==> src/rtl/riscv_fetch_stage_pkg.sv <==
// Shared constants, payload type and helpers for the instruction-fetch stage.
package riscv_fetch_stage_pkg;

  localparam int unsigned XLEN             = 32;
  localparam int unsigned FETCH_FIFO_DEPTH = 2;

  localparam logic [XLEN-1:0] FETCH_RESET_PC = 32'h0000_2000;
  localparam logic [XLEN-1:0] FETCH_NOP_INST = 32'h0000_0013;  // addi x0,x0,0

  // One buffered instruction together with the PC it was fetched from.
  typedef struct packed {
    logic [XLEN-1:0] pc;
    logic [XLEN-1:0] inst;
  } fetch_entry_t;

  localparam int unsigned FETCH_ENTRY_W = $bits(fetch_entry_t);

  // Clear the byte-offset bits of a target address.
  function automatic logic [XLEN-1:0] word_align(input logic [XLEN-1:0] addr);
    return addr & ~XLEN'(3);
  endfunction

endpackage

==> src/rtl/fetch_inst_fifo.sv <==
// Small synchronous FIFO with flush; flush dominates push and pop.
module fetch_inst_fifo #(
  parameter int unsigned DEPTH = 2,
  parameter int unsigned WIDTH = 64
) (
  input  logic                       clk,
  input  logic                       reset_n,
  input  logic                       push,
  input  logic                       pop,
  input  logic                       flush,
  input  logic [WIDTH-1:0]           din,
  output logic [$clog2(DEPTH+1)-1:0] count,
  output logic [WIDTH-1:0]           head
);

  localparam int unsigned CW = $clog2(DEPTH + 1);
  localparam int unsigned PW = (DEPTH > 1) ? $clog2(DEPTH) : 1;

  logic [WIDTH-1:0] mem [DEPTH];
  logic [PW-1:0]    wr_ptr;
  logic [PW-1:0]    rd_ptr;
  logic             do_push;
  logic             do_pop;

  function automatic logic [PW-1:0] ptr_inc(input logic [PW-1:0] p);
    return (p == PW'(DEPTH - 1)) ? '0 : p + PW'(1);
  endfunction

  assign do_push = push && !flush;
  assign do_pop  = pop && !flush && (count != '0);
  assign head    = mem[rd_ptr];

  // Pointer and occupancy tracking.
  always_ff @(posedge clk or negedge reset_n) begin
    if (!reset_n) begin
      wr_ptr <= '0;
      rd_ptr <= '0;
      count  <= '0;
    end else if (flush) begin
      wr_ptr <= '0;
      rd_ptr <= '0;
      count  <= '0;
    end else begin
      if (do_push) wr_ptr <= ptr_inc(wr_ptr);
      if (do_pop)  rd_ptr <= ptr_inc(rd_ptr);
      if (do_push && !do_pop)      count <= count + CW'(1);
      else if (!do_push && do_pop) count <= count - CW'(1);
    end
  end

  // Storage; contents are only observed while count is non-zero.
  always_ff @(posedge clk) begin
    if (do_push) mem[wr_ptr] <= din;
  end

endmodule

==> src/rtl/riscv_fetch_stage.sv <==
// Instruction-fetch stage: PC, credit-limited imem requests, response buffer, NOP substitution.
module riscv_fetch_stage
  import riscv_fetch_stage_pkg::*;
#(
  parameter logic [XLEN-1:0] RESET_PC   = FETCH_RESET_PC,
  parameter int unsigned     FIFO_DEPTH = FETCH_FIFO_DEPTH,
  parameter logic [XLEN-1:0] NOP_INST   = FETCH_NOP_INST
) (
  input  logic            clk,
  input  logic            reset_n,
  output logic            imem_req_valid,
  input  logic            imem_req_ready,
  output logic [XLEN-1:0] imem_addr,
  input  logic            imem_resp_valid,
  input  logic [XLEN-1:0] imem_resp_data,
  input  logic            stall,
  input  logic            redirect_valid,
  input  logic [XLEN-1:0] redirect_pc,
  output logic            f_valid,
  output logic [XLEN-1:0] f_inst,
  output logic [XLEN-1:0] f_pc
);

  localparam int unsigned CW = $clog2(FIFO_DEPTH + 1);
  localparam int unsigned OW = CW + 1;

  logic [XLEN-1:0] pc;
  logic [CW-1:0]   drop_cnt;
  logic [CW-1:0]   inflight;
  logic [CW-1:0]   buf_count;
  logic [XLEN-1:0] pending_pc;
  logic [OW-1:0]   occupancy;
  fetch_entry_t    head_entry;
  fetch_entry_t    push_entry;
  logic            req_fire;
  logic            resp_drop;
  logic            resp_keep;
  logic            pop;

  // Credit check: a same-cycle pop frees its slot so a 1-cycle imem sustains one instruction per cycle.
  assign pop            = f_valid && !stall;
  assign occupancy      = OW'(inflight) + OW'(buf_count) - OW'(pop);
  assign imem_req_valid = reset_n && !redirect_valid && (occupancy < OW'(FIFO_DEPTH));
  assign imem_addr      = pc;
  assign req_fire       = imem_req_valid && imem_req_ready;
  assign resp_drop      = imem_resp_valid && (drop_cnt != '0);
  assign resp_keep      = imem_resp_valid && (drop_cnt == '0);
  assign push_entry     = {pending_pc, imem_resp_data};

  // PCs of outstanding requests, in issue order; its depth is the in-flight count.
  fetch_inst_fifo #(
    .DEPTH (FIFO_DEPTH),
    .WIDTH (XLEN)
  ) u_pc_q (
    .clk     (clk),
    .reset_n (reset_n),
    .push    (req_fire),
    .pop     (imem_resp_valid),
    .flush   (1'b0),
    .din     (pc),
    .count   (inflight),
    .head    (pending_pc)
  );

  // Returned instructions awaiting decode; a redirect discards them.
  fetch_inst_fifo #(
    .DEPTH (FIFO_DEPTH),
    .WIDTH (FETCH_ENTRY_W)
  ) u_inst_q (
    .clk     (clk),
    .reset_n (reset_n),
    .push    (resp_keep),
    .pop     (pop),
    .flush   (redirect_valid),
    .din     (push_entry),
    .count   (buf_count),
    .head    (head_entry)
  );

  // PC advance and count of stale responses still to be discarded after a redirect.
  always_ff @(posedge clk or negedge reset_n) begin
    if (!reset_n) begin
      pc       <= RESET_PC;
      drop_cnt <= '0;
    end else if (redirect_valid) begin
      pc       <= word_align(redirect_pc);
      drop_cnt <= inflight + CW'(req_fire) - CW'(imem_resp_valid);
    end else begin
      if (req_fire)  pc       <= pc + XLEN'(4);
      if (resp_drop) drop_cnt <= drop_cnt - CW'(1);
    end
  end

  // Present the buffer head to decode, or a NOP when nothing is buffered.
  always_comb begin
    f_valid = (buf_count != '0);
    f_inst  = NOP_INST;
    f_pc    = '0;
    if (f_valid) begin
      f_inst = head_entry.inst;
      f_pc   = head_entry.pc;
    end
  end

  // Every response must correspond to an outstanding request.
  resp_has_request: assert property (@(posedge clk) disable iff (!reset_n)
    imem_resp_valid |-> (inflight != '0));

endmodule

==> config.mk <==
export PLATFORM = ihp-sg13g2
export DESIGN_NAME = riscv_fetch_stage
export DESIGN_NICKNAME = d
export VERILOG_FILES = /design/src/rtl/riscv_fetch_stage_pkg.sv /design/src/rtl/fetch_inst_fifo.sv /design/src/rtl/riscv_fetch_stage.sv
export SDC_FILE = /design/constraint.sdc
export NUM_CORES = 1
export LEC_CHECK = 0
export BUFFER_PORTS_ARGS = -buffer_cell sg13g2_buf_4
export CAP_MARGIN = 5
export CORE_MARGIN = 17
export CORE_UTILIZATION = 25
export CTS_CLUSTER_DIAMETER = 40
export DETAILED_ROUTE_END_ITERATION = 16
export GPL_TIMING_DRIVEN = 0
export PLACE_DENSITY = 0.47
export SLEW_MARGIN = 15
export SYNTH_ARGS = -nofsm -noshare
export SYNTH_HDL_FRONTEND = slang
export SYNTH_HIERARCHICAL = 1
export SYNTH_SLANG_ARGS = --single-unit
export TNS_END_PERCENT = 20
==> constraint.sdc <==
create_clock -name clk -period 1.95 [get_ports clk]
set_clock_uncertainty 0.15 [all_clocks]
set_input_delay 0.0975 -clock clk [delete_from_list [all_inputs] [get_ports clk]]
set_output_delay 0.0975 -clock clk [all_outputs]
set_load 0.02 [all_outputs]
# Word level (Yosys, flattened, before mapping)
# Memory sizes are Yosys's and may differ from the RTL's.
# Index checks and enable logic that the tools add are counted.
[word_totals] ff_bits=42 in_bits=70 n_memories=2 word_cells=78 output_inout_bits=98 mem_bits_rw=192
[op_classes] n_addsub=14 magnitude_cmp=1 mux=23 n_reduce_logical=30
[memory_table] memory="u_inst_q.mem" depth=2 width=64 read_ports=1 rd_ports_with_merged_regs=0 write_ports=1 line_no="fetch_inst_fifo.sv:19" rtl="logic [WIDTH-1:0] mem [DEPTH];"
[memory_table] memory="u_pc_q.mem" depth=2 width=32 read_ports=1 rd_ports_with_merged_regs=0 write_ports=1 line_no="fetch_inst_fifo.sv:19"
[op_table] operator="2-to-1 mux 32 bit" count=4
[op_table] operator="adder 32 x 3 -> 32 bit (second input constant)" count=1
[op_table] operator="nonzero test 2 bit" count=8
[op_table] operator="logical AND 1 bit" count=14
[op_table] operator="2-to-1 mux 2 bit" count=7
[op_table] operator="2-to-1 mux 1 bit" count=12
[op_table] operator="zero test 1 bit" count=6
[op_table] operator="subtractor 2 x 1 -> 2 bit (second input constant)" count=3
[op_table] operator="adder 1 bit (second input constant)" count=4
[op_table] operator="adder 2 x 1 -> 2 bit (second input constant)" count=2
[op_table] operator="adder 2 x 2 -> 3 bit" count=1
[op_table] operator="less-than comparator 3 x 2 -> 1 bit (second input constant)" count=1
[op_table] operator="nonzero test 3 bit" count=1
[op_table] operator="subtractor 3 x 1 -> 3 bit" count=1
[op_table] operator="adder 2 x 1 -> 2 bit" count=1
[op_table] operator="zero test 2 bit" count=1
[op_table] operator="subtractor 2 x 1 -> 2 bit" count=1

# Depth between registers and ports, before layout
# Gate-level depths: netlist (run 1).
[depth] word_depth=10 mapped_depth=10 ltp_nobuf=6

# Hierarchy
# Netlist (run 1), hierarchy kept.
[by_module_without_submodules] mod="fetch_inst_fifo (u_inst_q)" area_per_inst_um2=10797.5 seq_area_each_um2=6466.5 cells_per_inst=364 n_inst=1
[by_module_without_submodules] mod="fetch_inst_fifo (u_pc_q)" area_per_inst_um2=5541.2 seq_area_each_um2=3331.2 cells_per_inst=194 n_inst=1
[by_module_without_submodules] mod="riscv_fetch_stage" area_per_inst_um2=4491.8 seq_area_each_um2=1567.6 cells_per_inst=348 n_inst=1

# Least setup slack after synthesis (run 1)
# Ideal clock, no wire load.
[synth_path] path_type="reg-to-reg" start="reg u_pc_q.count[0]" end="mem u_pc_q/mem[0][2] (netlist name)" t_required_ns=1.677 n_path_buf=4 path_stages_with_launch=11 period_less_slack_ns=1.755 setup_slack_ns=0.195 setup_time_ns=0.123 t_arrival_ns=1.482 cell_sequence="dfrbpq_1 > o21ai_1 > nand4_1 > buf_2 > nor2_1 > buf_2 > nor2b_2 > nor2b_2 > buf_8 > buf_16 > mux2_1"
[synth_via] elab_chain_len=7
[synth_rtl] element="from (decl)" line_no="fetch_inst_fifo.sv:12" rtl="output logic [$clog2(DEPTH+1)-1:0] count,"
[synth_rtl] element="from (signal assigned)" line_no="fetch_inst_fifo.sv:46" rtl="if (do_push && !do_pop) count <= count + CW'(1);"
[synth_rtl] element="from (signal assigned)" line_no="fetch_inst_fifo.sv:47" rtl="else if (!do_push && do_pop) count <= count - CW'(1);"
[synth_rtl] element="adder 2 x 2 -> 3 bit" line_no="riscv_fetch_stage.sv:42" rtl="assign occupancy = OW'(inflight) + OW'(buf_count) - OW'(pop);"
[synth_rtl] element="subtractor 3 x 1 -> 3 bit" line_no="riscv_fetch_stage.sv:42"
[synth_rtl] element="less-than comparator 3 x 2 -> 1 bit" line_no="riscv_fetch_stage.sv:43" rtl="assign imem_req_valid = reset_n && !redirect_valid && (occupancy < OW'(FIFO_DEPTH));"
[synth_rtl] element="logical AND 1 bit" line_no="riscv_fetch_stage.sv:43"
[synth_rtl] element="logical AND 1 bit" line_no="riscv_fetch_stage.sv:45" rtl="assign req_fire = imem_req_valid && imem_req_ready;"
[synth_rtl] element="net req_fire" line_no="riscv_fetch_stage.sv:35" rtl="logic req_fire;"
[synth_rtl] element="2-to-1 mux 1 bit" line_no="fetch_inst_fifo.sv:53" rtl="if (do_push) mem[wr_ptr] <= din;"
[synth_rtl] element="2-to-1 mux 1 bit (not written as such)" line_no="fetch_inst_fifo.sv:53"
[synth_rtl] element="to (decl)" line_no="fetch_inst_fifo.sv:19"
# The timed path passes the listed nets, and every way through them passes these cells.

# Worst setup path after layout (run 1)
[layout_path] start="reg u_pc_q.count[0]" end="mem u_pc_q/mem[0][10] (netlist name)"
# Same word-level chain as after synthesis.

==> run metrics, run 1 <==
non-filler cells, final=around 1500; synthesized area=20800 µm²; outcome=complete, but fails checks; number of global-route vias before repair=slightly above 9000; share of the yosys chip area belonging to registers=54.6%; Worst VDD drop=11.3 mV; setup_tns=0 ns; Final Net Count=1563; Worst-Skew Late Latency=between 0.3 and 0.4 ns; post-DR wirelength/cell=31.9 µm; dominant cells by area after synthesis=dfrbpq_1, mux2_1, mux2_2; Setup crit end kind=flip-flop; Static Leak=3.47 µW; Congestion Overflow GR=0; # diodes=0; cell type with the largest total area after synthesis=dfrbpq_1; Avg Vias per Cell=roughly 5.5; die height=323 µm; Worst setup SP type=flip-flop; PortBufs=163; Clk pin slew, worst setup/hold paths=0.02 ns; total number of vias=8340; number of cell rows=75; core area=between 80000 and 90000 µm²; Period minus WS final=1.84 ns; Synth top area share=54.6%; critical path class=reg -> reg; Commonest cells post-synth=dfrbpq_1, mux2_1, mux2_2; gate count of the mapped netlist=906; post-route design area=30500 µm²; drt total wl=48600 µm; Filler Cell Count=5033; Cell variety after synth=35; clk buf depth=3; relative slew slack=86.2%; max-fanout violation count=1; Inst Count DP=1329; CTS Root Cell=buf_16; min-delay worst type=in -> async; P&R area growth vs syn=46.6%; max cap viols=0; initial antenna violation count=0; Yosys reg bits=232; Clock Sinks=232; reg2reg setup slack=~0.11 ns; Well Taps=0; total chip power=19500 µW; GRT Resource Usage Total=6.14%; # DRC=0; die area=104000 µm²; failing checks=fanout limit; first-pass GRT wire length=about 70000 µm; initial DRC count=297; CTS tree=done; Yosys warnings=5; Mean Syn Cell Area=23.0 µm²; Final Hold Vio Count=0; Pwr per Cell Area=around 640 nW/µm²; H-tree Lvls=4; worst-margin pin slew=0.346 ns; RSZ-0062 raised after global routing=yes; iteration count of the initial detailed-routing pass=4; CP Data Required Time=1.98 ns; initial core utilization=25.5%; max-slew violation count=0; Top Ports=168; Die W=323 µm; GP Congestion=0.489; final setup vio count=0; fin crit share=94.5%; ratio of cells with drive above 1 in the final layout=27.6%; utilization of the core after routing=37.4%; ANT nets after route=0; Peak Freq=0.543 GHz; Worst Path Arrival=~1.9 ns; hpwl dp=37000 µm; largest net degree at the start of global routing=17; Cell Area, Placed=25100 µm²; CTS Buf Count=79; critical path peak fanout=8; count leader, synth=dfrbpq_1; Synth Flop Type=dfrbpq_1
## metal layers
metal / global-route usage, % / routed length, µm / up-vias
Metal5: 0 / 0 / -
Metal4: 0 / 528 / 0
Metal2: 14.3 / 25200 / 3826
Metal3: 10.6 / 22900 / 85
Metal1: - / - / 4429
## timing repair
action                     CTS  global route
setup endpoints to repair  222           183
gates resized for setup     36            16
hold buffers                68             0
pin swaps                    0             6
hold endpoints to repair   101             0
setup buffers                3            13
## placed cells by master, fill, tap and decap left out, types with 28 or more instances in the layout
master	instances
buf_2	28
mux2_2	68
dfrbpq_1	230
buf_1	61
buf_4	176
tiehi	192
inv_1	28
dlygate4sd3_1	68
and2_1	64
nand3_1	32
mux2_1	226
nand2_1	28
buf_16	92
## cells by family after synthesis
family	after synthesis	synth area share [%]
mux	294	26.2
simple gates	236	10.4
flops	232	54.6
buf+inv	73	5.24
compound gates	57	2.68
xor+xnor	11	0.767
other cells	3	0.105
## critical path: stages (launching register included)
cell	delay, ns
dfrbpq_1	0.18
o21ai_1	0.20
nand4_1	0.15
buf_4	0.11
nor2_2	0.07
buf_8	0.10
nor2b_2	0.13
nor2b_2	0.13
buf_8	0.11
buf_16	0.08
buf_4	0.12
mux2_1	0.17
## power breakdown
| group | internal, µW | switching [µW] |
|---|---|---|
| combinational | 1540 | 815 |
| sequential | 8190 | 480 |
| clock | 6300 | 2210 |
| total | 16000 | 3500 |
## registers in the layout, indices dropped and copies added (netlist names)
name             cells
drop_cnt             2
imem_addr           30
u_inst_q/count       2
u_inst_q/mem       128
u_inst_q/rd_ptr      1
u_inst_q/wr_ptr      1
u_pc_q/count         2
u_pc_q/mem          64
u_pc_q/rd_ptr        1
u_pc_q/wr_ptr        1
## final timing paths
path,from,end,depth (start not counted)
worst max-delay path,u_pc_q/count[0],u_pc_q/mem[0][10],11
worst min-delay path,reset_n,imem_addr[30],2
worst max register to register,u_pc_q/count[0],u_pc_q/mem[0][10],11
worst min register to register,u_inst_q/mem[1][40],u_inst_q/mem[1][40],1
max in group asynchronous,reset_n,u_pc_q/count[0],3
min in group clk,imem_resp_valid,u_pc_q/count[1],5
## stage by stage
stage	hold slack, ns	worst slack, ns
after floorplan	0.00335	0.195
after global placement	0.118	-0.372
after detailed placement	0.0962	-0.933
after CTS	0.00107	-0.0113
after global routing	0.0241	-0.0350
final	0.0506	0.107
## area by class of cell
class,count,area (µm²),area share [%]
Sequential cell,232,11400,37.2
Timing Repair Buffer,306,4200,13.8
Clock inverter,27,191,0.624
Buffer,54,1010,3.32
Tie cell,203,1470,4.83
Multi-Input combinational cell,598,8370,27.4
Inverter,19,103,0.339
Clock buffer,86,3810,12.5
Note: power is estimated with default switching activity, not from simulation.
==> inputs of run 2 (changes only) <==
--- a/config.mk
+++ b/config.mk
@@ -5,14 +5,15 @@
 export SDC_FILE = /design/constraint.sdc
 export NUM_CORES = 1
 export LEC_CHECK = 0
+export ABC_AREA = 1
 export BUFFER_PORTS_ARGS = -buffer_cell sg13g2_buf_4
 export CAP_MARGIN = 5
 export CORE_MARGIN = 17
 export CORE_UTILIZATION = 25
 export CTS_CLUSTER_DIAMETER = 40
 export DETAILED_ROUTE_END_ITERATION = 16
-export GPL_TIMING_DRIVEN = 0
 export PLACE_DENSITY = 0.47
+export SKIP_CTS_REPAIR_TIMING = 1
 export SLEW_MARGIN = 15
 export SYNTH_ARGS = -nofsm -noshare
 export SYNTH_HDL_FRONTEND = slang
==> run metrics, run 2 <==
RSZ-0062 raised after global routing=yes; Peak Freq=0.492 GHz (-9.2%); Commonest cells post-synth=nand2_1, dfrbpq_1, o21ai_1; Worst R2R Path Depth=16 (+5); Largest register FFs=128 (unchanged); ratio of cells with drive above 1 in the final layout=18.4% (-9.3 points); Worst-Skew Late Latency=0.31 ns (about the same); Worst Path Arrival=2.07 ns (+0.19 ns); Reg power frac=42.0% (-2.4 points); GP Congestion=0.496 (+1.4%); Top Ports=168 (unchanged); # diodes=0 (unchanged); count leader, synth=nand2_1; reg2reg setup slack=-0.08 ns (-0.19 ns); Yosys warnings=5 (unchanged); Congestion Overflow GR=0 (unchanged); WHS=0.133 ns (+0.0825 ns); largest net degree at the start of global routing=17 (unchanged); CTS tree=done; initial core utilization=25.3% (-0.26 points); leading cell type in the layout, fill and taps excluded=nand2_1; P&R area growth vs syn=42.4%; Setup crit end kind=flip-flop; initial antenna violation count=0 (unchanged); Pint=17200 µW (+7.3%); Pwr per Cell Area=738 nW/µm² (+15%); relative slew slack=89.1% (+2.8 points); number of cell rows=76 (+1.3%); Mean Syn Cell Area=17.5 µm² (-24%); dominant cells by area after synthesis=dfrbpq_1, o21ai_1, nand2_1; grt Metal3 use=9.56% (-1.0 points); max-fanout violation count=1 (unchanged); # DRC=0 (unchanged); critical path peak fanout=4 (-4); clock share of power=38.3% (-5.3 points); Reg-to-Reg End=imem_addr[31]; largest register by flop count=u_inst_q/mem; Worst VDD drop=8.95 mV (-21%); fin crit share=104% (+9.6 points); Filler Cell Count=5307 (+5.4%); max-slew violation count=0 (unchanged); Static Leak=3.55 µW (+2.3%); core area=83200 µm² (+1.8%); outcome=complete, but fails checks; Die W=324 µm (+0.36%); Yosys reg bits=232 (unchanged); post-DR wirelength/cell=22.7 µm (-29%); CTS Root Cell=buf_16; Well Taps=0 (unchanged); critical path class=reg -> reg; ANT nets after route=0 (unchanged); cell type with the largest total area after synthesis=dfrbpq_1; failing checks=fanout limit, setup timing; gate count of the mapped netlist=1198 (+32%); Avg Vias per Cell=4.97 (-9.1%); die height=324 µm (+0.36%); PortBufs=163 (unchanged); commonest non-fill, non-tap cells in the layout=nand2_1, dfrbpq_1, o21ai_1; final setup vio count=3 (+3); CTS Buf Count=77 (-2.5%); share of the yosys chip area belonging to registers=54.1% (-0.44 points); number of global-route vias before repair=9813 (+6.9%); Synth Flop Type=dfrbpq_1; synthesized area=21000 µm² (+0.81%); total number of vias=9076 (+8.8%); Switching Share=22.0% (+4.1 points); Top Usage Layer GRT=Metal2; Final Hold Vio Count=0 (unchanged); Cell variety after synth=32 (-8.6%); worst-margin pin slew=0.275 ns (-0.0711 ns); GRT Metal4 Usage=0% (unchanged); max cap viols=0 (unchanged); GRT Resource Usage Total=5.18% (-0.97 points); total chip power=22100 µW (+13%); hpwl dp=31800 µm (-14%); Period minus WS final=2.03 ns (+0.188 ns); Clock Sinks=232 (unchanged); Hold Path Sink=u_inst_q/mem[0][40]; initial DRC count=281 (-5.4%); Worst setup SP type=flip-flop; H-tree Lvls=4 (unchanged); min-delay worst type=reg -> reg; first-pass GRT wire length=63300 µm (-11%); Hold Path Origin=u_inst_q/mem[0][40]; Comb pwr share=19.7% (+7.6 points); drt total wl=41400 µm (-15%); global-route Metal2 utilization=11.3% (-3.0 points); WHS Path Cells=2; Final Net Count=1855 (+19%); setup ws final=-0.0806 ns (-0.188 ns); die area=105000 µm² (+0.72%); CP Data Required Time=1.99 ns (about the same); Clk pin slew, worst setup/hold paths=0.02 ns (about the same); Synth top area share=54.1% (-0.44 points); clk buf depth=3 (unchanged); NetSw=4870 µW (+39%); iteration count of the initial detailed-routing pass=4 (unchanged); RR Startpoint=imem_addr[3]
-- run 2: power groups by stage --
stage	combinational (µW)	sequential (µW)	clock (µW)
after floorplan	2880	9200	0
after global placement	4310	9280	0
after detailed placement	4360	9310	0
after CTS	4380	9270	8550
after global routing	4890	9400	8810
final	4360	9260	8450
-- run 2: final cells by class --
cell class                 instances  area (µm²)  area share, %
clock buffer                      86        3790           12.7
clock inverter                    33         210          0.704
inverter                         127         717           2.40
multi-input combinational        763        7600           25.4
sequential                       232       11400           38.0
tie                              202        1470           4.90
timing repair buffer             382        4760           15.9
-- run 2: worst max path at each step --
stage,from,to,slack (ns),cells past startpoint
2_1_floorplan,imem_addr[3],imem_addr[31],-0.29,14
3_3_place_gp,imem_addr[3],imem_addr[31],-0.13,15
3_5_place_dp,imem_addr[3],imem_addr[31],-0.13,15
4_1_cts,u_inst_q/count[0],f_inst[2],-0.18,8
5_1_grt,imem_addr[3],imem_addr[31],-0.31,16
6_report,imem_addr[3],imem_addr[31],-0.08,16
-- run 2: critical path: stages (launching register included) --
cell and delay (ns):
dfrbpq_2 0.18, nand2_2 0.06, nor3_2 0.09, nand4_1 0.17
nor3_2 0.13, nand4_1 0.16, nor3_2 0.13, nand4_1 0.11
buf_2 0.11, nor3_2 0.08, nand3_1 0.09, buf_4 0.10
nor3_2 0.13, nand2_2 0.09, nand2_2 0.04, nand3_1 0.06
nand2_1 0.04
-- run 2: kinds of logic after synthesis --
| family | share of synthesized area (%) |
|---|---|
| buffers and inverters | 9.76 |
| and+or+nand+nor | 14.7 |
| AOI/OAI and AO/OA | 11.2 |
| DFF | 54.1 |
| xor gates and xnor gates | 1.80 |
| muxes | 8.29 |
| other | 0.104 |
-- run 2: per-layer routing --
metal / share of wire (%) / routed length [µm]
Metal5: 0 / 0
Metal3: 49 / 20400
Metal2: 50 / 20900
Metal4: 0.38 / 158
-- run 2: stage by stage --
stage | instance area [µm²] | setup WS, ns | utilization, % | instances | setup TNS (ns)
2_1_floorplan | 22500 | -0.287 | - | 1397 | -1.35
3_3_place_gp | 24700 | -0.128 | 29.7 | 1629 | -0.249
3_5_place_dp | 24700 | -0.128 | 29.7 | 1629 | -0.320
6_report | 29900 | -0.0806 | 36.0 | 1825 | -0.154
4_1_cts | 28700 | -0.184 | 34.5 | 1748 | -2.13
5_1_grt | 29900 | -0.313 | 36.0 | 1825 | -1.44
==> inputs of run 3 (changes only) <==
--- a/config.mk
+++ b/config.mk
@@ -12,7 +12,7 @@
 export CORE_UTILIZATION = 25
 export CTS_CLUSTER_DIAMETER = 40
 export DETAILED_ROUTE_END_ITERATION = 16
-export PLACE_DENSITY = 0.47
+export PLACE_DENSITY_LB_ADDON = 0.3
 export SKIP_CTS_REPAIR_TIMING = 1
 export SLEW_MARGIN = 15
 export SYNTH_ARGS = -nofsm -noshare
==> constraint.sdc (replaced) <==
create_clock -name clk -period 2.4 [get_ports clk]
set_clock_uncertainty 0.15 [all_clocks]
set_input_delay 0.12 -clock clk [delete_from_list [all_inputs] [get_ports clk]]
set_output_delay 0.12 -clock clk [all_outputs]
set_load 0.02 [all_outputs]
==> run metrics, run 3 (same netlist as run 2, synthesis figures left out) <==
outcome=complete, no violations; Worst VDD drop=8.19 mV (-8.4%); Top Layer Used=Metal5; drt total wl=40900 µm (-1.3%); initial core utilization=25.3% (unchanged); ratio of cells with drive above 1 in the final layout=17.3% (-1.1 points); largest net degree at the start of global routing=9 (-8); die area=105000 µm² (unchanged); GP Congestion=0.493 (-0.46%); commonest non-fill, non-tap cells in the layout=nand2_1, dfrbpq_1, o21ai_1; RSZ-0062 raised after global routing=yes; routed wl Metal4=98 µm (-38%); Period minus WS final=2.30 ns (+0.265 ns); PortBufs=163 (unchanged); initial antenna violation count=0 (unchanged); Static Leak=3.58 µW (+0.82%); Congestion Overflow GR=0 (unchanged); CP Data Required Time=2.41 ns (+0.42 ns); Setup crit end kind=flip-flop; clk buf depth=3 (unchanged); WL Metal3=19200 µm (-6.0%); final setup vio count=0 (-3); die height=324 µm (unchanged); Peak Freq=0.436 GHz (-12%); # DRC=0 (unchanged); max cap viols=0 (unchanged); fin crit share=95.7% (-8.5 points); # diodes=0 (unchanged); worst-margin pin slew=0.284 ns (+0.00956 ns); Clock Sinks=232 (unchanged); CTS Buf Count=65 (-16%); Worst-Skew Late Latency=0.28 ns (-0.03 ns); GRT Resource Usage Total=5.14% (-0.040 points); Worst Path Arrival=2.31 ns (+0.24 ns); post-DR wirelength/cell=22.8 µm (+0.42%); dpl ws=-0.0605 ns (+0.0677 ns); P&R area growth vs syn=39.2%; Well Taps=0 (unchanged); critical path class=reg -> reg; initial DRC count=285 (+1.4%); relative slew slack=88.7% (-0.38 points); utilization of the core after routing=35.2% (-0.81 points); max-slew violation count=0 (unchanged); post-route Metal2 wirelength=21600 µm (+3.6%); ANT nets after route=0 (unchanged); setup ws final=0.104 ns (+0.185 ns); Worst setup SP type=flip-flop; critical path peak fanout=4 (unchanged); Pwr per Cell Area=590 nW/µm² (-20%); Largest register FFs=128 (unchanged); largest register by flop count=u_inst_q/mem; core area=83200 µm² (unchanged); CTS Root Cell=buf_16; Die W=324 µm (unchanged); Final Hold Vio Count=0 (unchanged); Inst Count DP=1606 (-1.4%); CTS tree=done; Clk pin slew, worst setup/hold paths=0.02 ns (about the same); Top Ports=168 (unchanged); WHS Path Cells=5 (+3); number of cell rows=76 (unchanged); leading cell type in the layout, fill and taps excluded=nand2_1; Final Net Count=1823 (-1.7%); H-tree Lvls=3 (-1); WHS=0.0504 ns (-0.0827 ns); hpwl dp=31500 µm (-1.1%); Avg Vias per Cell=5.06 (+1.7%); total number of vias=9075 (-0.011%); non-filler cells, final=1794 (-1.7%); Worst R2R Path Depth=16 (unchanged); min-delay worst type=in -> reg; number of global-route vias before repair=9808 (-0.051%); first-pass GRT wire length=63500 µm (+0.43%); max-fanout violation count=0 (-1); iteration count of the initial detailed-routing pass=4 (unchanged)
## run 3: cell types whose count changed in the layout (fill, tap and decap cells not counted), sizes merged
cell	delta
dlygate4sd3	-4
inv	-7
buf	-20
## run 3: critical path: stages, from the launching register on
cell and delay (ns):
dfrbpq_2 0.19, nand2_2 0.07, nor3_2 0.11, nand4_1 0.10, buf_2 0.11, nor3_2 0.14, nand4_1 0.18, nor3_2 0.17
nand4_1 0.15, buf_2 0.12, nor3_2 0.14, nand3_1 0.15, nor3_2 0.18, nand2_2 0.08, nand2_2 0.04, nand3_1 0.07
nand2_1 0.04
## run 3: stage by stage
step	total power, µW	TNS [ns]	area [µm²]
6_report	17200	0	29200
5_1_grt	18100	-0.0961	29200
4_1_cts	17400	-0.284	28000
3_5_place_dp	11000	-0.198	24500
3_3_place_gp	11000	-0.0141	24400
2_1_floorplan	9800	0	22400
## run 3: final cells by class
cell class	instances	area [µm²]
Timing Repair Buffer	362	4530
Tie cell	202	1470
Clock buffer	82	3390
Clock inverter	26	196
Inverter	127	711
Sequential cell	232	11400
Multi-Input combinational cell	763	7570
Fill cell	5363	53900
## run 3: worst paths after layout
| kind | from | end | slack, ns |
|---|---|---|---|
| max | imem_addr[2] | imem_addr[31] | 0.10 |
| min | stall | u_inst_q/rd_ptr | 0.05 |
| max reg2reg | imem_addr[2] | imem_addr[31] | 0.10 |
| min reg2reg | u_inst_q/mem[0][39] | u_inst_q/mem[0][39] | 0.13 |
| max in group asynchronous | reset_n | u_inst_q/count[0] | 1.44 |
| min in group asynchronous | reset_n | u_pc_q/count[0] | 0.30 |
## run 3: where the power goes
part           switching [µW]  total [µW]  internal [µW]
clock                    1670        6230           4550
combinational            1700        3480           1780
sequential                466        7520           7060
## run 3: per-layer routing
layer   up-vias  global-route usage [%]
Metal2     4007                    11.9
Metal1     5038                       -
Metal4        2                       0
Metal5        -                       0
Metal3       28                    8.88
